Note: the PDK is modified. The flow below ran on IHP SG13G2 with a modified .lib file, in which the cells' delays, pin capacitances and power were randomly rescaled. The results are therefore not those of the original IHP SG13G2. The other PDK files (.lef, .gds, wire RC) are unchanged.

<file path="config.mk">
export PLATFORM = ihp-sg13g2
export DESIGN_NAME = scsa_pipe_adder
export DESIGN_NICKNAME = d
export VERILOG_FILES = /design/src/rtl/scsa_pipe_adder.sv
export SDC_FILE = /design/constraint.sdc
export NUM_CORES = 1
export LEC_CHECK = 0
export BUFFER_PORTS_ARGS = -buffer_cell sg13g2_buf_2
export CAP_MARGIN = 20
export CORE_UTILIZATION = 62
export CTS_CLUSTER_SIZE = 6
export DETAILED_ROUTE_END_ITERATION = 8
export LIB_FILES = /design/modified/sg13g2_stdcell_typ_1p20V_25C.lib
export PLACE_DENSITY = 0.92
export SYNTH_ARGS = -nofsm -noshare
export SYNTH_HDL_FRONTEND = slang
export SYNTH_SLANG_ARGS = --single-unit
</file>
<file path="constraint.sdc">
create_clock -name clk -period 4.5 [get_ports clk]
set_input_delay 0.9 -clock clk [delete_from_list [all_inputs] [get_ports clk]]
set_output_delay 0.9 -clock clk [all_outputs]
set_load 0.005 [all_outputs]
</file>
<file path="src/rtl/scsa_pipe_adder.sv">
// scsa_pipe_adder: registered speculative carry-select adder with a valid/ready
// handshake on both sides and a per-operation exact/approximate mode.
//
// Ports:
//   clk, rst            clock, synchronous active-high reset
//   in_valid/in_ready   operand handshake (A_i, B_i, Cin_i, exact_i)
//   out_valid/out_ready result handshake (S_o, Co_o, err_o)
//   err_cnt_o           count of erroneous results handed off
//
// Optional: define SCSA_ERRCNT_EN to build the saturating error counter;
// otherwise err_cnt_o is tied to zero.
//
// Each BLK-bit block predicts its carry-in from the previous block alone
// (that block's carry-out assuming carry-in 0). In exact mode a mispredict
// costs one extra cycle in FIX, where the full-width sum is loaded instead.

module scsa_pipe_adder #(
    parameter int WIDTH = 16,
    parameter int BLK   = 4
) (
    input  logic             clk,
    input  logic             rst,
    input  logic             in_valid,
    output logic             in_ready,
    input  logic [WIDTH-1:0] A_i,
    input  logic [WIDTH-1:0] B_i,
    input  logic             Cin_i,
    input  logic             exact_i,
    output logic             out_valid,
    input  logic             out_ready,
    output logic [WIDTH-1:0] S_o,
    output logic             Co_o,
    output logic             err_o,
    output logic [15:0]      err_cnt_o
);

    localparam int NBLK = WIDTH / BLK;

    typedef enum logic [1:0] {
        IDLE,
        CALC,
        FIX,
        OUT
    } state_t;

    state_t state_q, state_d;

    logic [WIDTH-1:0] a_q, b_q;
    logic             cin_q, exact_q;

    logic [WIDTH-1:0] s_q, s_d;
    logic             co_q, co_d;
    logic             err_q, err_d;

    logic             accept;
    logic             out_hs;

    // Speculative and true carry into every block.
    logic [NBLK-1:0]  spec_c;
    logic [NBLK-1:0]  true_c;
    logic [WIDTH-1:0] spec_s;
    logic             spec_co;
    logic             err_spec;
    logic [WIDTH:0]   exact_sum;

    assign spec_c[0] = cin_q;
    assign true_c[0] = cin_q;

    genvar k;
    generate
        for (k = 0; k < NBLK; k++) begin : g_blk
            logic [BLK:0] g0;

            // Block sum without carry-in. Its top bit is the generate term;
            // all-ones low bits mean the block propagates an incoming carry.
            assign g0 = {1'b0, a_q[k*BLK +: BLK]} + {1'b0, b_q[k*BLK +: BLK]};

            assign spec_s[k*BLK +: BLK] = g0[BLK-1:0] + BLK'(spec_c[k]);

            if (k < NBLK - 1) begin : g_mid
                assign spec_c[k+1] = g0[BLK];
                assign true_c[k+1] = g0[BLK] | (&g0[BLK-1:0] & true_c[k]);
            end else begin : g_last
                assign spec_co = g0[BLK] | (&g0[BLK-1:0] & spec_c[k]);
            end
        end
    endgenerate

    assign err_spec  = |(spec_c ^ true_c);
    assign exact_sum = {1'b0, a_q} + {1'b0, b_q} + (WIDTH + 1)'(cin_q);

    always_comb begin
        state_d   = state_q;
        s_d       = s_q;
        co_d      = co_q;
        err_d     = err_q;
        in_ready  = 1'b0;
        out_valid = 1'b0;
        unique case (state_q)
            IDLE: begin
                in_ready = 1'b1;
                if (in_valid) begin
                    state_d = CALC;
                end
            end
            CALC: begin
                if (exact_q && err_spec) begin
                    state_d = FIX;
                end else begin
                    s_d     = spec_s;
                    co_d    = spec_co;
                    err_d   = err_spec;
                    state_d = OUT;
                end
            end
            FIX: begin
                s_d     = exact_sum[WIDTH-1:0];
                co_d    = exact_sum[WIDTH];
                err_d   = 1'b1;
                state_d = OUT;
            end
            OUT: begin
                out_valid = 1'b1;
                in_ready  = out_ready;
                if (out_ready) begin
                    state_d = in_valid ? CALC : IDLE;
                end
            end
            default: begin
                state_d = IDLE;
            end
        endcase
    end

    assign accept = in_valid && in_ready;
    assign out_hs = out_valid && out_ready;

    always_ff @(posedge clk) begin
        if (rst) begin
            state_q <= IDLE;
            a_q     <= '0;
            b_q     <= '0;
            cin_q   <= 1'b0;
            exact_q <= 1'b0;
            s_q     <= '0;
            co_q    <= 1'b0;
            err_q   <= 1'b0;
        end else begin
            state_q <= state_d;
            s_q     <= s_d;
            co_q    <= co_d;
            err_q   <= err_d;
            if (accept) begin
                a_q     <= A_i;
                b_q     <= B_i;
                cin_q   <= Cin_i;
                exact_q <= exact_i;
            end
        end
    end

    assign S_o   = s_q;
    assign Co_o  = co_q;
    assign err_o = err_q;

`ifdef SCSA_ERRCNT_EN
    logic [15:0] cnt_q, cnt_d;

    always_comb begin
        cnt_d = cnt_q;
        if (out_hs && err_q && (cnt_q != 16'hFFFF)) begin
            cnt_d = cnt_q + 16'd1;
        end
    end

    always_ff @(posedge clk) begin
        if (rst) begin
            cnt_q <= '0;
        end else begin
            cnt_q <= cnt_d;
        end
    end

    assign err_cnt_o = cnt_q;
`else
    assign err_cnt_o = 16'h0000;
`endif

endmodule

</file>
<file path="ihp-sg13g2_excerpts/config.mk">
# Some lines of ihp-sg13g2/config.mk
# A value set with ?= is a default, which the design's own settings replace.
export DONT_USE_CELLS += \
sg13g2_lgcp_1 \
sg13g2_sighold \
sg13g2_slgcp_1 \
sg13g2_dfrbp_2
export MIN_ROUTING_LAYER    ?= Metal2
export MAX_ROUTING_LAYER    ?= Metal5
</file>
<file path="ihp-sg13g2_excerpts/tech.lef">
# Some lines of ihp-sg13g2/lef/sg13g2_tech.lef
LAYER Metal2
  TYPE ROUTING ;
  DIRECTION VERTICAL ;
  PITCH 0.48 ;
  WIDTH 0.20 ;
END Metal2
LAYER Metal3
  TYPE ROUTING ;
  DIRECTION HORIZONTAL ;
  PITCH 0.42 ;
  WIDTH 0.20 ;
END Metal3
LAYER Metal4
  TYPE ROUTING ;
  DIRECTION VERTICAL ;
  PITCH 0.48 ;
  WIDTH 0.20 ;
END Metal4
LAYER Metal5
  TYPE ROUTING ;
  DIRECTION HORIZONTAL ;
  PITCH 0.42 ;
  WIDTH 0.20 ;
END Metal5
# Some lines of ihp-sg13g2/lef/sg13g2_stdcell.lef
SITE CoreSite
  CLASS CORE ;
  SIZE 0.48 BY 3.78 ;
END CoreSite
</file>
<file path="ihp-sg13g2_excerpts/setRC.tcl">
# Some lines of ihp-sg13g2/setRC.tcl
# kohm/um and pF/um, for estimates until the routed wires are extracted.
set_layer_rc -layer Metal2 -resistance 2.53519E-03 -capacitance 1.69121E-04
set_layer_rc -layer Metal3 -resistance 1.54329E-03 -capacitance 1.82832E-04
set_layer_rc -layer Metal4 -resistance 6.31424E-04 -capacitance 1.66454E-04
set_layer_rc -layer Metal5 -resistance 6.84051E-04 -capacitance 8.57431E-05
set_wire_rc -signal -resistance 2.07259E-03 -capacitance 1.73072E-04
set_wire_rc -clock -resistance 2.48603E-03 -capacitance 1.44812E-04
</file>
<file path="ihp-sg13g2_excerpts/modified/cells.lib">
/* modified .lib (not the original values) */
/* Excerpt of the modified library that the flow read. It holds, for a selection of cell families,
   the type with the most instances after synthesis of the first run. Some cells of the worst setup
   path after synthesis of the first run are included. Some of that path's arcs have their delay
   table, with only the index points near the path's slews and loads. Where several tables fit an
   arc's edges, the slowest sets its delay; tables that set no delay on this path are left out.
   Further tables are examples, with their first few index points only. Everything else is left out.
   */
/* /design/modified/sg13g2_stdcell_typ_1p20V_25C.lib (modified) */
library (sg13g2_stdcell_typ_1p20V_25C) {
  delay_model : table_lookup;
  capacitive_load_unit (1,pf);
  leakage_power_unit : "1pW";
  time_unit : "1ns";
  voltage_unit : "1V";
  nom_voltage : 1.2;
  power_lut_template (POWER_7x7ds1) {
    variable_1 : input_transition_time;
    variable_2 : total_output_net_capacitance;
  }
  lu_table_template (TIMING_DELAY_7x7ds1) {
    variable_1 : input_net_transition;
    variable_2 : total_output_net_capacitance;
  }
  power_lut_template (passive_POWER_7x1ds1) {
    variable_1 : input_transition_time;
  }
  cell (sg13g2_a21oi_1) {
    area : 9.072;
    cell_leakage_power : 78.9891;
    pin (Y) {
      direction : "output";
      function : "!((A1*A2)+B1)";
      timing () {
        related_pin : "A1";
        timing_sense : negative_unate;
        timing_type : combinational;
        cell_rise (TIMING_DELAY_7x7ds1) {
          index_1 ("0.0186, 0.0966, 0.174");
          index_2 ("0.001, 0.0234");
          values ( \
            "0.0530085, 0.201934", \
            "0.082092, 0.238613", \
            "0.0980124, 0.269451" \
          );
        }
      }
      internal_power () {
        related_pin : "B1";
        rise_power (POWER_7x7ds1) {
          index_1 ("0.0186, 0.0966, 0.174");
          index_2 ("0.001, 0.0234, 0.039");
          values ( \
            "0.00154335, 0.00185128, 0.00182287", \
            "0.00150244, 0.00168001, 0.00171306", \
            "0.00160842, 0.00162732, 0.00166827" \
          );
        }
      }
    }
    pin (A1) {
      direction : "input";
      capacitance : 0.00283308;
      rise_capacitance : 0.00280676;
      fall_capacitance : 0.0028594;
    }
    pin (A2) {
      direction : "input";
      capacitance : 0.00286652;
      rise_capacitance : 0.00291007;
      fall_capacitance : 0.00282297;
    }
    pin (B1) {
      direction : "input";
      capacitance : 0.00270559;
      rise_capacitance : 0.00277187;
      fall_capacitance : 0.00263932;
    }
  }
  cell (sg13g2_and2_1) {
    area : 9.072;
    cell_leakage_power : 93.5748;
    pin (X) {
      direction : "output";
      function : "(A*B)";
      timing () {
        related_pin : "A";
        timing_sense : positive_unate;
        timing_type : combinational;
        cell_rise (TIMING_DELAY_7x7ds1) {
          index_1 ("0.0186, 0.0966");
          index_2 ("0.001, 0.0234, 0.039");
          values ( \
            "0.102098, 0.208026, 0.275329", \
            "0.15167, 0.259097, 0.326283" \
          );
        }
      }
    }
    pin (A) {
      direction : "input";
      capacitance : 0.00244086;
      rise_capacitance : 0.0024426;
      fall_capacitance : 0.00243911;
    }
    pin (B) {
      direction : "input";
      capacitance : 0.00243468;
      rise_capacitance : 0.00248592;
      fall_capacitance : 0.00238343;
    }
  }
  cell (sg13g2_buf_1) {
    area : 7.2576;
    cell_leakage_power : 83.8409;
    pin (X) {
      direction : "output";
      function : "A";
      timing () {
        related_pin : "A";
        timing_sense : positive_unate;
        timing_type : combinational;
        cell_rise (TIMING_DELAY_7x7ds1) {
          index_1 ("0.0186, 0.0966");
          index_2 ("0.001, 0.0234, 0.039");
          values ( \
            "0.0521859, 0.121081, 0.166836", \
            "0.087123, 0.156689, 0.202519" \
          );
        }
      }
    }
    pin (A) {
      direction : "input";
      capacitance : 0.00181071;
      rise_capacitance : 0.00183418;
      fall_capacitance : 0.00178724;
    }
  }
  cell (sg13g2_dfrbpq_1) {
    area : 48.9888;
    cell_leakage_power : 367.572;
    pin (Q) {
      direction : "output";
      function : "IQ";
      timing () {
        related_pin : "CLK";
        timing_sense : non_unate;
        timing_type : rising_edge;
        cell_rise (TIMING_DELAY_7x7ds1) {
          index_1 ("0.0186, 0.0966");
          index_2 ("0.001, 0.0234");
          values ( \
            "0.164128, 0.232634", \
            "0.203577, 0.272687" \
          );
        }
      }
    }
    pin (CLK) {
      direction : "input";
      capacitance : 0.00210496;
      rise_capacitance : 0.00225671;
      fall_capacitance : 0.00192791;
      internal_power () {
        rise_power (passive_POWER_7x1ds1) {
          index_1 ("0.0186, 0.0966");
          values ( \
            "0.0144713, 0.0139653" \
          );
        }
      }
    }
    pin (D) {
      direction : "input";
      capacitance : 0.00107891;
      rise_capacitance : 0.00107124;
      fall_capacitance : 0.00108659;
    }
    pin (RESET_B) {
      direction : "input";
      capacitance : 0.00386586;
      rise_capacitance : 0.00387341;
      fall_capacitance : 0.00385957;
    }
    ff (IQ,IQN) {
      clear : "RESET_B'";
      clocked_on : "CLK";
      next_state : "D";
    }
  }
  cell (sg13g2_inv_1) {
    area : 5.4432;
    cell_leakage_power : 45.9923;
    pin (Y) {
      direction : "output";
      function : "!(A)";
      timing () {
        related_pin : "A";
        timing_sense : negative_unate;
        timing_type : combinational;
        cell_rise (TIMING_DELAY_7x7ds1) {
          index_1 ("0.0186, 0.0966, 0.174");
          index_2 ("0.001, 0.0234");
          values ( \
            "0.0224155, 0.0925376", \
            "0.0434184, 0.138843", \
            "0.0539106, 0.175523" \
          );
        }
      }
    }
    pin (A) {
      direction : "input";
      capacitance : 0.00272408;
      rise_capacitance : 0.00277324;
      fall_capacitance : 0.00267492;
    }
  }
  cell (sg13g2_mux2_1) {
    area : 18.144;
    cell_leakage_power : 172.437;
    pin (X) {
      direction : "output";
      function : "(!S*A0)+(S*A1)";
      timing () {
        related_pin : "A0";
        timing_sense : positive_unate;
        timing_type : combinational;
        cell_rise (TIMING_DELAY_7x7ds1) {
          index_1 ("0.0186, 0.0966, 0.174");
          index_2 ("0.001, 0.0234");
          values ( \
            "0.0956479, 0.181146", \
            "0.138643, 0.224544", \
            "0.167901, 0.254883" \
          );
        }
      }
    }
    pin (A0) {
      direction : "input";
      capacitance : 0.00225225;
      rise_capacitance : 0.00228664;
      fall_capacitance : 0.00221784;
    }
    pin (A1) {
      direction : "input";
      capacitance : 0.00233653;
      rise_capacitance : 0.00237079;
      fall_capacitance : 0.00230228;
    }
    pin (S) {
      direction : "input";
      capacitance : 0.00409075;
      rise_capacitance : 0.00412824;
      fall_capacitance : 0.00405326;
    }
  }
  cell (sg13g2_nand2_1) {
    area : 7.2576;
    cell_leakage_power : 40.6228;
    pin (Y) {
      direction : "output";
      function : "!(A*B)";
      timing () {
        related_pin : "A";
        timing_sense : negative_unate;
        timing_type : combinational;
        cell_fall (TIMING_DELAY_7x7ds1) {
          index_1 ("0.0186, 0.0966");
          index_2 ("0.001, 0.0234");
          values ( \
            "0.0467314, 0.19242", \
            "0.0820434, 0.256678" \
          );
        }
      }
      internal_power () {
        related_pin : "B";
        rise_power (POWER_7x7ds1) {
          index_1 ("0.0186, 0.0966, 0.174");
          index_2 ("0.001, 0.0234, 0.039");
          values ( \
            "0.00210997, 0.00226955, 0.00224286", \
            "0.00194495, 0.00212231, 0.00212793", \
            "0.00207079, 0.0020556, 0.00209574" \
          );
        }
      }
    }
    pin (A) {
      direction : "input";
      capacitance : 0.00230874;
      rise_capacitance : 0.00234211;
      fall_capacitance : 0.00227538;
    }
    pin (B) {
      direction : "input";
      capacitance : 0.0023825;
      rise_capacitance : 0.00247682;
      fall_capacitance : 0.00228816;
    }
  }
  cell (sg13g2_nor2_1) {
    area : 7.2576;
    cell_leakage_power : 35.6571;
    pin (Y) {
      direction : "output";
      function : "!(A+B)";
      timing () {
        related_pin : "A";
        timing_sense : negative_unate;
        timing_type : combinational;
        cell_rise (TIMING_DELAY_7x7ds1) {
          index_1 ("0.0186, 0.0966");
          index_2 ("0.001, 0.0234");
          values ( \
            "0.0419479, 0.172917", \
            "0.0656106, 0.20404" \
          );
        }
      }
    }
    pin (A) {
      direction : "input";
      capacitance : 0.00285824;
      rise_capacitance : 0.00283145;
      fall_capacitance : 0.00288503;
    }
    pin (B) {
      direction : "input";
      capacitance : 0.00274392;
      rise_capacitance : 0.0028132;
      fall_capacitance : 0.00267462;
    }
  }
  cell (sg13g2_o21ai_1) {
    area : 9.072;
    cell_leakage_power : 94.98;
    pin (Y) {
      direction : "output";
      function : "!((A1+A2)*B1)";
      timing () {
        related_pin : "B1";
        timing_sense : negative_unate;
        timing_type : combinational;
        when : "(!A1 * A2)";
        cell_rise (TIMING_DELAY_7x7ds1) {
          index_1 ("0.0186, 0.0966");
          index_2 ("0.001, 0.0234");
          values ( \
            "0.0429865, 0.170335", \
            "0.0819869, 0.2415" \
          );
        }
      }
    }
    pin (A1) {
      direction : "input";
      capacitance : 0.00350641;
      rise_capacitance : 0.00360275;
      fall_capacitance : 0.00341008;
    }
    pin (A2) {
      direction : "input";
      capacitance : 0.00347422;
      rise_capacitance : 0.00366864;
      fall_capacitance : 0.00327981;
    }
    pin (B1) {
      direction : "input";
      capacitance : 0.00333802;
      rise_capacitance : 0.0034316;
      fall_capacitance : 0.00324443;
    }
  }
  cell (sg13g2_or3_1) {
    area : 12.7008;
    cell_leakage_power : 48.7692;
    pin (X) {
      direction : "output";
      function : "(A+B+C)";
      timing () {
        related_pin : "A";
        timing_sense : positive_unate;
        timing_type : combinational;
        cell_rise (TIMING_DELAY_7x7ds1) {
          index_1 ("0.0186, 0.0966, 0.174");
          index_2 ("0.001, 0.0234, 0.039");
          values ( \
            "0.113619, 0.232667, 0.309596", \
            "0.185578, 0.30532, 0.382179", \
            "0.234501, 0.356164, 0.432956" \
          );
        }
      }
    }
    pin (A) {
      direction : "input";
      capacitance : 0.00238669;
      rise_capacitance : 0.00239643;
      fall_capacitance : 0.00237697;
    }
    pin (B) {
      direction : "input";
      capacitance : 0.00232542;
      rise_capacitance : 0.00235923;
      fall_capacitance : 0.00229161;
    }
    pin (C) {
      direction : "input";
      capacitance : 0.00221083;
      rise_capacitance : 0.00229944;
      fall_capacitance : 0.00212224;
    }
  }
  cell (sg13g2_tiehi) {
    area : 7.2576;
    cell_leakage_power : 23.8071;
    pin (L_HI) {
      direction : "output";
      function : "1";
    }
  }
  cell (sg13g2_xnor2_1) {
    area : 14.5152;
    cell_leakage_power : 111.017;
    pin (Y) {
      direction : "output";
      function : "!(A^B)";
      timing () {
        related_pin : "A";
        timing_sense : non_unate;
        timing_type : combinational;
        cell_rise (TIMING_DELAY_7x7ds1) {
          index_1 ("0.0186, 0.0966");
          index_2 ("0.001, 0.0234");
          values ( \
            "0.0810502, 0.277758", \
            "0.122087, 0.325689" \
          );
        }
      }
    }
    pin (A) {
      direction : "input";
      capacitance : 0.00421634;
      rise_capacitance : 0.00424124;
      fall_capacitance : 0.00419145;
    }
    pin (B) {
      direction : "input";
      capacitance : 0.00381623;
      rise_capacitance : 0.00383221;
      fall_capacitance : 0.00380026;
    }
  }
}
</file>
Results with the modified .lib:
# Yosys cells after proc, flatten, opt, wreduce, memory -nomap -nowiden
# Cells that the tools add are included.
[totals] regBits=54
[op_classes] addsub=10 eq_ne=6 n_mux=13 n_bitwise=9 n_reduce_logical=11
[ops] cell="16-bit one-hot mux with 2 select lines" n=1
[ops] cell="4-bit by 4-bit adder with 5-bit output" n=4
[ops] cell="16-bit by 16-bit adder with 17-bit output" n=1
[ops] cell="17-bit by 1-bit adder with 17-bit output" n=1
[ops] cell="4-bit by 1-bit adder with 4-bit output" n=4
[ops] cell="16-bit two-way mux" n=1
[ops] cell="4-bit AND reduction" n=4
[ops] cell="2-bit one-hot mux with 4 select lines" n=1
[ops] cell="2-bit inequality test (second input constant)" n=3
[ops] cell="1-bit one-hot mux with 2 select lines" n=3
[ops] cell="1-bit two-way mux" n=5
[ops] cell="1-bit AND" n=4
[ops] cell="2-bit == test (second input constant)" n=2
[ops] cell="2-bit two-way mux" n=2
[ops] cell="1-bit OR" n=4
[ops] cell="2-bit AND reduction" n=2
[ops] cell="4-bit OR reduction" n=1
[ops] cell="4-bit XOR" n=1
[ops] cell="2-bit by 1-bit == test with 1-bit output (second input constant)" n=1
[ops] cell="1-bit logical AND" n=2
[ops] cell="2-bit logical NOT" n=1
[ops] cell="2-bit nonzero test" n=1

# Longest topological paths before layout
# Gate-level depths: netlist of the first run.
[logic_depth] depth_word=13 ltp_mapped=11 mapped_depth_nobuf=8

# Worst setup path after synthesis of the first run
# No wires, ideal clock.
[synth_timing] kind="input port to output port" startpoint="in out_ready" endpoint="out in_ready" arrival_time_ns=1.090 required_ns=3.600 slack_ns=2.510 cell_stages=2 n_path_buf=0 path_cell_list="nand2_1 -> o21ai_1"
[synth_via] elab_chain_cells=1
[synth_lines] element="start: declaration" line_no="30" source="input logic out_ready,"
[synth_lines] element="1-bit one-hot mux with 2 select lines" line_no="99" source="unique case (state_q)"
[synth_lines] element="end: declaration" line_no="24" source="output logic in_ready,"
# No other way between the ends.

# Worst setup path after layout of the first run
[layout_timing] startpoint="reg a_q[7]" endpoint="reg s_q[10] (netlist: S_o[10])"
[layout_via] elab_chain_cells=11
[layout_lines] element="start: declaration" line_no="48" source="logic [WIDTH-1:0] a_q, b_q;"
[layout_lines] element="start signal: assignment" line_no="154" source="a_q <= A_i;"
[layout_lines] element="branches (longest 11 deep; another with 16-bit by 16-bit adder with 17-bit output)"
[layout_lines] element="end signal: assignment" line_no="145" source="s_q <= '0;"
[layout_lines] element="end signal: assignment" line_no="150" source="s_q <= s_d;"
[layout_lines] element="end: declaration" line_no="51" source="logic [WIDTH-1:0] s_q, s_d;"
# Parallel ways; which one is timed is not known. The select of a mux whose other input is x is not followed.
# A chain may end at the register's enable or synchronous reset.

# Use of the excerpt's cells after synthesis of the first run
[synth_cells_by_type] cell="nand2_1" n=95 area_um2=689.5
[synth_cells_by_type] cell="a21oi_1" n=61 area_um2=553.4
[synth_cells_by_type] cell="dfrbpq_1" n=54 area_um2=2645.4
[synth_cells_by_type] cell="buf_1" n=47 area_um2=341.1
[synth_cells_by_type] cell="nor2_1" n=35 area_um2=254.0
[synth_cells_by_type] cell="o21ai_1" n=24 area_um2=217.7
[synth_cells_by_type] cell="xnor2_1" n=22 area_um2=319.3
[synth_cells_by_type] cell="and2_1" n=10 area_um2=90.7
[synth_cells_by_type] cell="inv_1" n=8 area_um2=43.5
[synth_cells_by_type] cell="or3_1" n=5 area_um2=63.5
[synth_cells_by_type] cell="mux2_1" n=4 area_um2=72.6
[synth_cells_by_type] cell="tiehi" n=1 area_um2=7.3
[synth_cells_by_type] cell="other types (21)" n=109 area_um2=1288.1
[synth_cells_by_type] cell="total" n=475 area_um2=6586.1

# Worst setup path after synthesis of the first run, arc by arc
# No wires, ideal clock.
[synth_path_start] kind="input port to output port" port_arrival_ns=0.9000
[synth_path_arcs] cell="nand2_1" pins="A->Y" edges="rise->fall" in_slew_ns=0.0000 fanout=1 load_pF=0.0032 cell_delay_ns=0.0522
[synth_path_arcs] cell="o21ai_1" pins="B1->Y" edges="fall->rise" in_slew_ns=0.0569 fanout=4 load_pF=0.0128 cell_delay_ns=0.1374
[synth_capture] arrival_time_ns=1.0896 required_ns=3.6000 slack_ns=2.5104

Results with the modified .lib:
==> impl_table.tex, run 1 <==
\begin{tabular}{lr}
\hline
Metric & Value \\
\hline
\multicolumn{2}{l}{\textbf{Cells and area}} \\
Count of inserted antenna diode cells & 0 \\
Number of non-filler instances in the completed layout & 580 \\
Final nets & slightly above 600 \\
Number of fillers in the final layout & between 500 and 600 \\
Layout overhead on the synthesized area & 12.42\% \\
Post-Layout Inst Area & approximately 7400 sq um \\
Area used by multi-input combinational logic & approximately 3300 sq um \\
Area taken by flip-flops and latches & approximately 2600 sq um \\
Fraction of final layout cells sized beyond drive strength 1 & between 10 and 15\% \\
\multicolumn{2}{l}{\textbf{Worst setup path}} \\
Worst setup startpoint & a\_q[7] \\
Worst Reg2Reg Path Length in Cells & 10 \\
Cell with the biggest individual delay on the critical path & sg13g2\_a221oi\_1 \\
Arrival time at the worst endpoint & 2790 ps \\
Largest fanout of any net on the critical path & 7 \\
Critical path, cell by cell & xor2\_1 > nand4\_1 > a221oi\_1 > nor4\_2 > or3\_1 > buf\_1 > buf\_1 > nand3\_1 > mux2\_1 > o21ai\_1 \\
Critical path startpoint category & flop \\
Critical setup path kind & reg -> reg \\
Worst flop-to-flop path endpoint & S\_o[10] \\
Launch point of the worst reg-to-reg path & a\_q[7] \\
Setup slack of the worst register-to-register path & between 1500 and 2000 ps \\
CP endpoint kind & flop \\
Required time of the worst setup path & 4600 ps \\
Largest stage delay, worst path & approximately 410 ps \\
Critical Path Most Common Cell & sg13g2\_buf\_1 \\
\multicolumn{2}{l}{\textbf{STA}} \\
Setup-failing EPs final & 0 \\
Shortest period the worst path allows & about 2700 ps \\
Max-slew headroom at the worst pin & around 80\% \\
Clk\_skew & around 10 ps \\
Max-fanout violation count & 0 \\
Achievable clock frequency & $\sim$370 MHz \\
Worst-case hold slack & roughly 330 ps \\
RSZ-0062 raised after global routing & no \\
Share of the clock period used by the worst path & between 50\% and 60\% \\
Final Hold Fails & 0 \\
Final max-slew violation count & 0 \\
Sum Neg Setup Slack & 0 ps \\
Tightest Pin Transition & 527.1 ps \\
\multicolumn{2}{l}{\textbf{Clock network}} \\
Number of post-CTS setup repair buffers & 0 \\
Clk buf depth & 2 \\
Number of resized instances in the post-cts repair step & 0 \\
Total number of H-tree levels & 3 \\
Num CTS Buffers & 9 \\
TritonCTS clock tree & built \\
Root buf cell & sg13g2\_buf\_4 \\
Clock slew seen by the registers of the worst setup and hold paths & roughly 50 ps \\
Clock latency on the worst-skew pair & between 200 and 250 ps \\
CTS sink count & 54 \\
Hold buffer count at cts & 0 \\
\multicolumn{2}{l}{\textbf{Logic synthesis}} \\
Sequential share of the synthesized area & between 40\% and 50\% \\
Mapped Area & roughly 6600 sq um \\
Cell count after synthesis & 475 \\
Post-synth top flop & sg13g2\_dfrbpq\_1 \\
Warning count from the yosys run & 1 \\
Number of different library cells in the post-synthesis netlist & 33 \\
Post-synthesis cell type with the largest combined area & sg13g2\_dfrbpq\_1 \\
Synthesis-stage register bit count & 54 \\
Synth top area cells & sg13g2\_dfrbpq\_1 40\%, sg13g2\_nand2\_1 10\%, sg13g2\_a21oi\_1 8.4\% \\
Average cell area after synthesis & 13.87 sq um \\
Fraction of synthesized cell area taken by the top area cell type & between 40\% and 50\% \\
\multicolumn{2}{l}{\textbf{Die}} \\
Cell row count & 26 \\
Initial Util & approximately two thirds \\
Number of well-tap cells placed & 0 \\
Total die area & around 19000 sq um \\
I/O pin cnt & 74 \\
Vertical die dimension & around 140 um \\
Core Area & between 10000 and 15000 sq um \\
Die width & $\sim$140 um \\
\multicolumn{2}{l}{\textbf{Drt}} \\
Via count & $\sim$3300 \\
Number of detailed-route iterations in the first pass & 4 \\
Routed wl Metal3 & between 5 and 6 mm \\
Number of nets still failing antenna checks after routing & 0 \\
Metal4 Routed Length & a little over 600 um \\
Avg WL per Cell & about 21 um \\
Wl on Metal2 & approximately 6.6 mm \\
Remaining routing DRC violations & 0 \\
Via density & around 5.7 \\
Number of design-rule violations left by the first detailed-router iteration & 252 \\
Final WL & 12.40 mm \\
\multicolumn{2}{l}{\textbf{Global routing}} \\
Overall Global Routing Usage & 8.938\% \\
Maximum number of pins on one net before global-route repair & 9 \\
Total congestion overflow after global routing & 0 \\
First-pass GRT wire length & 19.97 mm \\
Number of global-route vias before repair & around 3300 \\
Number of antenna violations at the first check in global routing & 0 \\
\multicolumn{2}{l}{\textbf{Placement}} \\
Final GP Congestion & $\sim$0.54 \\
Count of buffers inserted at the top-level ports & 57 \\
Post-detailed-placement half-perimeter wirelength & 10.28 mm \\
Count of placed standard cells including taps & 569 \\
Placed cell areas & roughly 7300 sq um \\
\multicolumn{2}{l}{\textbf{Pwr}} \\
Maximum resistive drop on vdd & $\sim$1.9 mV \\
Power per Cell Area & roughly 160 nW/um\^{}2 \\
Cell leakage power & 101.5 nW \\
\multicolumn{2}{l}{\textbf{Run status}} \\
Status & completed \\
\multicolumn{2}{l}{\textbf{Worst hold path}} \\
Class of the worst hold path & reg -> reg \\
Endpoint, Worst Hold & S\_o[1] \\
Hold wc startpoint & S\_o[1] \\
Hold depth & 2 \\
\multicolumn{2}{l}{\textbf{Job}} \\
Total of max-cap violations & 0 \\
\hline
\end{tabular}
power breakdown:
part | total (mW) | internal (mW) | switching (mW)
clock | 0.140 | 0.0557 | 0.0847
combinational | 0.146 | 0.0596 | 0.0864
sequential | 0.931 | 0.910 | 0.0211
total | 1.22 | 1.03 | 0.192
cells in the mapped netlist (2+ instances only):
master / count
sg13g2_or3_1: 5
sg13g2_a221oi_1: 7
sg13g2_a21o_1: 7
sg13g2_buf_2: 3
sg13g2_nand2_1: 95
sg13g2_nor3_1: 21
sg13g2_nor2b_1: 6
sg13g2_nand4_1: 5
sg13g2_inv_1: 8
sg13g2_dfrbpq_1: 54
sg13g2_nor4_1: 3
sg13g2_a21oi_1: 61
sg13g2_a22oi_1: 4
sg13g2_and3_1: 6
sg13g2_nand2b_1: 5
sg13g2_buf_8: 5
sg13g2_or2_1: 4
sg13g2_nor2_1: 35
sg13g2_xnor2_1: 22
sg13g2_mux2_1: 4
sg13g2_or4_1: 2
sg13g2_nand3b_1: 4
sg13g2_and2_1: 10
sg13g2_buf_1: 47
sg13g2_xor2_1: 9
sg13g2_buf_4: 4
sg13g2_nand3_1: 10
sg13g2_o21ai_1: 24
state kept, by name, indices dropped and copies added, names as in the netlist:
register / cells
a_q: 16
S_o: 16
state_q: 2
b_q: 16
cin_q: 1
exact_q: 1
err_o: 1
Co_o: 1
cells by family after synthesis:
logic type      synth area share [%]
flops                          40.17
mux                            1.102
compound gates                 15.26
other cells                   0.2204
buf+inv                        8.926
simple gates                   27.49
xor+xnor                       6.832
per-stage QoR:
step / setup slack (ps) / utilization [%] / power [mW]
CTS: 1857 / 73.35 / 1.222
detailed placement: 1873 / 71.87 / 1.086
global placement: 2045 / 71.87 / 1.078
global route: 1640 / 73.35 / 1.263
floorplan: 2510 / - / 1.043
finish: 1811 / 73.35 / 1.218
metal layers:
| layer | global-route usage [%] | share of wire (%) |
|---|---|---|
| Metal4 | 0 | 4.9 |
| Metal5 | 0 | 0.15 |
| Metal2 | 23.92 | 53 |
| Metal3 | 13.21 | 42 |
layout make-up:
cell class	count	share of cell area [%]
multi-input cells	352	45.09
flip-flops and latches	54	35.73
repair buffers	85	9.728
tie cells	70	6.861
clock buffers	11	2.009
inverters	8	0.5881
how the worst max path moves through the flow:
stage / slack [ps] / cells past startpoint / to
after global routing: 1640 / 10 / S_o[10]
after global placement: 2040 / 10 / S_o[10]
after detailed placement: 1870 / 10 / S_o[10]
after CTS: 1860 / 10 / S_o[10]
after floorplan: 2510 / 2 / in_ready
final: 1810 / 10 / S_o[10]
worst max-delay path: cells and delay by family, from the launching register on:
kind | cells | cell delay (ps)
compound gates | 2 | 480
xor+xnor | 1 | 370
buf+inv | 2 | 370
flops | 1 | 250
mux | 1 | 150
simple gates | 4 | 950
layout by cell type, fill, tap and decap left out, types with 4 or more instances in the layout:
master | synthesis | final
sg13g2_buf_4 | 4 | 9
sg13g2_nand3_1 | 10 | 10
sg13g2_nand3b_1 | 4 | 4
sg13g2_tiehi | 1 | 54
sg13g2_a21o_1 | 7 | 7
sg13g2_nor2b_1 | 6 | 6
sg13g2_dfrbpq_1 | 54 | 54
sg13g2_or3_1 | 5 | 5
sg13g2_nand2b_1 | 5 | 5
sg13g2_mux2_1 | 4 | 4
sg13g2_a21oi_1 | 61 | 61
sg13g2_nor2_1 | 35 | 35
sg13g2_inv_1 | 8 | 8
sg13g2_tielo | 1 | 16
sg13g2_xor2_1 | 9 | 9
sg13g2_a221oi_1 | 7 | 7
sg13g2_and2_1 | 10 | 10
sg13g2_and3_1 | 6 | 6
sg13g2_o21ai_1 | 24 | 24
sg13g2_xnor2_1 | 22 | 22
sg13g2_buf_1 | 47 | 28
sg13g2_nand2_1 | 95 | 95
sg13g2_buf_2 | 3 | 59
sg13g2_nor3_1 | 21 | 21
sg13g2_nand4_1 | 5 | 5
sg13g2_or2_1 | 4 | 4
sg13g2_a22oi_1 | 4 | 4
Note: power is estimated with default switching activity, not from simulation.
==> run 2: changes to the inputs <==
- CORE_UTILIZATION: 62 -> 57
- PLACE_DENSITY: 0.92 -> 0.85
- clock period: 4.5 -> 2.6 ns (I/O delays scaled with it)
Results with the modified .lib:
==> run 2 against run 1 <==
  * Sequential power up 73%
  * Clock-buffer cell count unchanged
  * Largest power group unchanged
  * Core utilization down 7.8 points
  * Highest routed layer unchanged
==> impl_table.tex, run 2 (same netlist as run 1, synthesis figures left out) <==
\begin{tabular}{lr}
\hline
Metric & Value \\
\hline
\multicolumn{2}{l}{\textbf{Run status}} \\
Status & completed \\
\multicolumn{2}{l}{\textbf{Cells and area}} \\
Area used by multi-input combinational logic & around 3300 sq um \\
Final nets & 620 \\
Leading cell type in the layout, fill and taps excluded & sg13g2\_nand2\_1 \\
Layout overhead on the synthesized area & 12.67\% \\
Area taken by flip-flops and latches & $\sim$2600 sq um \\
Number of fillers in the final layout & 598 \\
Fraction of final layout cells sized beyond drive strength 1 & 12.20\% \\
Highest-count cells in the layout ignoring fill and taps & 95 x sg13g2\_nand2\_1, 61 x sg13g2\_a21oi\_1, 60 x sg13g2\_buf\_2 \\
Count of inserted antenna diode cells & 0 \\
Fraction of the core area covered by cells at the end of the flow & between 60\% and 70\% \\
\multicolumn{2}{l}{\textbf{Die}} \\
Die width & approximately 140 um \\
Vertical die dimension & about 140 um \\
Total die area & 20300 sq um \\
Core Area & between 10000 and 15000 sq um \\
I/O pin cnt & 74 \\
Number of well-tap cells placed & 0 \\
Cell row count & 28 \\
Initial Util & 58.14\% \\
\multicolumn{2}{l}{\textbf{Global routing}} \\
Number of global-route vias before repair & around 3300 \\
Number of antenna violations at the first check in global routing & 0 \\
Overall Global Routing Usage & under 10\% \\
Total congestion overflow after global routing & 0 \\
First-pass GRT wire length & 19.68 mm \\
Maximum number of pins on one net before global-route repair & 9 \\
\multicolumn{2}{l}{\textbf{Drt}} \\
Number of detailed-route iterations in the first pass & 4 \\
Via density & roughly 5.7 \\
Number of design-rule violations left by the first detailed-router iteration & 203 \\
Remaining routing DRC violations & 0 \\
Final WL & roughly 12 mm \\
Routed wl Metal3 & between 5 and 6 mm \\
Avg WL per Cell & around 21 um \\
Wl on Metal2 & approximately 6.6 mm \\
Metal4 Routed Length & between 500 and 600 um \\
Via count & roughly 3300 \\
Number of nets still failing antenna checks after routing & 0 \\
\multicolumn{2}{l}{\textbf{Clock network}} \\
Hold buffer count at cts & 0 \\
Clock latency on the worst-skew pair & 240 ps \\
CTS sink count & 54 \\
Total number of H-tree levels & 3 \\
Clock slew seen by the registers of the worst setup and hold paths & roughly 50 ps \\
Num CTS Buffers & 9 \\
Root buf cell & sg13g2\_buf\_4 \\
Number of post-CTS setup repair buffers & 0 \\
TritonCTS clock tree & built \\
Number of resized instances in the post-cts repair step & 0 \\
Clk buf depth & 2 \\
\multicolumn{2}{l}{\textbf{STA}} \\
Tightest Pin Transition & about 410 ps \\
Achievable clock frequency & 436.6 MHz \\
Max-fanout violation count & 0 \\
Share of the clock period used by the worst path & between 80\% and 90\% \\
Setup-failing EPs final & 0 \\
Clk\_skew & between 8 and 9 ps \\
Max-slew headroom at the worst pin & between 80\% and 90\% \\
Sum Neg Setup Slack & 0 ps \\
Shortest period the worst path allows & approximately 2300 ps \\
Final Hold Fails & 0 \\
Final max-slew violation count & 0 \\
RSZ-0062 raised after global routing & no \\
\multicolumn{2}{l}{\textbf{Worst setup path}} \\
Cell with the biggest individual delay on the critical path & sg13g2\_xor2\_1 \\
Critical path startpoint category & flop \\
CP endpoint kind & flop \\
Arrival time at the worst endpoint & 2370 ps \\
Largest fanout of any net on the critical path & 7 \\
Critical path, cell by cell & xor2\_1 > nand4\_1 > a221oi\_1 > buf\_1 > nand2b\_1 > a221oi\_1 > nor3\_1 > mux2\_1 > a221oi\_1 \\
Critical Path Most Common Cell & sg13g2\_a221oi\_1 \\
Largest stage delay, worst path & $\sim$370 ps \\
Setup slack of the worst register-to-register path & around 310 ps \\
Required time of the worst setup path & approximately 2700 ps \\
Critical setup path kind & reg -> reg \\
\multicolumn{2}{l}{\textbf{Placement}} \\
Final GP Congestion & $\sim$0.49 \\
Count of buffers inserted at the top-level ports & 57 \\
Post-detailed-placement half-perimeter wirelength & approximately 10 mm \\
\multicolumn{2}{l}{\textbf{Pwr}} \\
Post-layout power & 2.108 mW \\
Cell leakage power & $\sim$130 nW \\
Maximum resistive drop on vdd & $\sim$3.3 mV \\
Power per Cell Area & between 200 and 300 nW/um\^{}2 \\
\multicolumn{2}{l}{\textbf{Job}} \\
Total of max-cap violations & 0 \\
\multicolumn{2}{l}{\textbf{Worst hold path}} \\
Class of the worst hold path & reg -> reg \\
\hline
\end{tabular}
[run 2: power breakdown]
group	internal, mW	total, mW	switching (mW)
sequential	1.58	1.61	0.0360
combinational	0.104	0.253	0.149
clock	0.0963	0.244	0.148
[run 2: worst paths after layout]
| path | from | to | depth (start not counted) |
|---|---|---|---|
| worst max register to register | b_q[7] | S_o[15] | 9 |
| worst min-delay path | S_o[1] | S_o[1] | 2 |
| worst min register to register | S_o[1] | S_o[1] | 2 |
| worst max-delay path | b_q[7] | S_o[15] | 9 |
[run 2: cell type report]
class                      instances  area share, %
multi-input combinational        352          44.99
sequential                        54          35.65
timing repair buffer              87          9.927
tie                               70          6.846
clock buffer                      11          2.005
inverter                           8         0.5868
[run 2: metrics by stage]
stage                     cells  setup slack (ps)  instance area [sq um]  hold slack, ps
after global routing        582             87.06                   7421           340.7
after CTS                   582             316.2                   7421           327.7
after detailed placement    571             370.1                   7272           314.0
after floorplan             543             693.1                   7080           299.7
after global placement      571             469.7                   7272           302.5
final                       582             309.3                   7421           322.7
[run 2: layer usage]
metal | vias up | GRT usage [%] | share of wire, %
Metal2 | 1473 | 22.27 | 54
Metal3 | 75 | 12.63 | 41
Metal1 | 1761 | - | -
Metal5 | - | 0 | 0.37
Metal4 | 4 | 0.09221 | 4.6
[run 2: worst max-delay path: cells and delay by family, from the launching register on]
family / cells / cell delay [ps]
AND/OR/NAND/NOR: 3 / 590
flip-flops: 1 / 240
XOR/XNOR: 1 / 370
AO/OA/AOI/OAI: 3 / 510
buffers and inverters: 1 / 190
multiplexers: 1 / 230
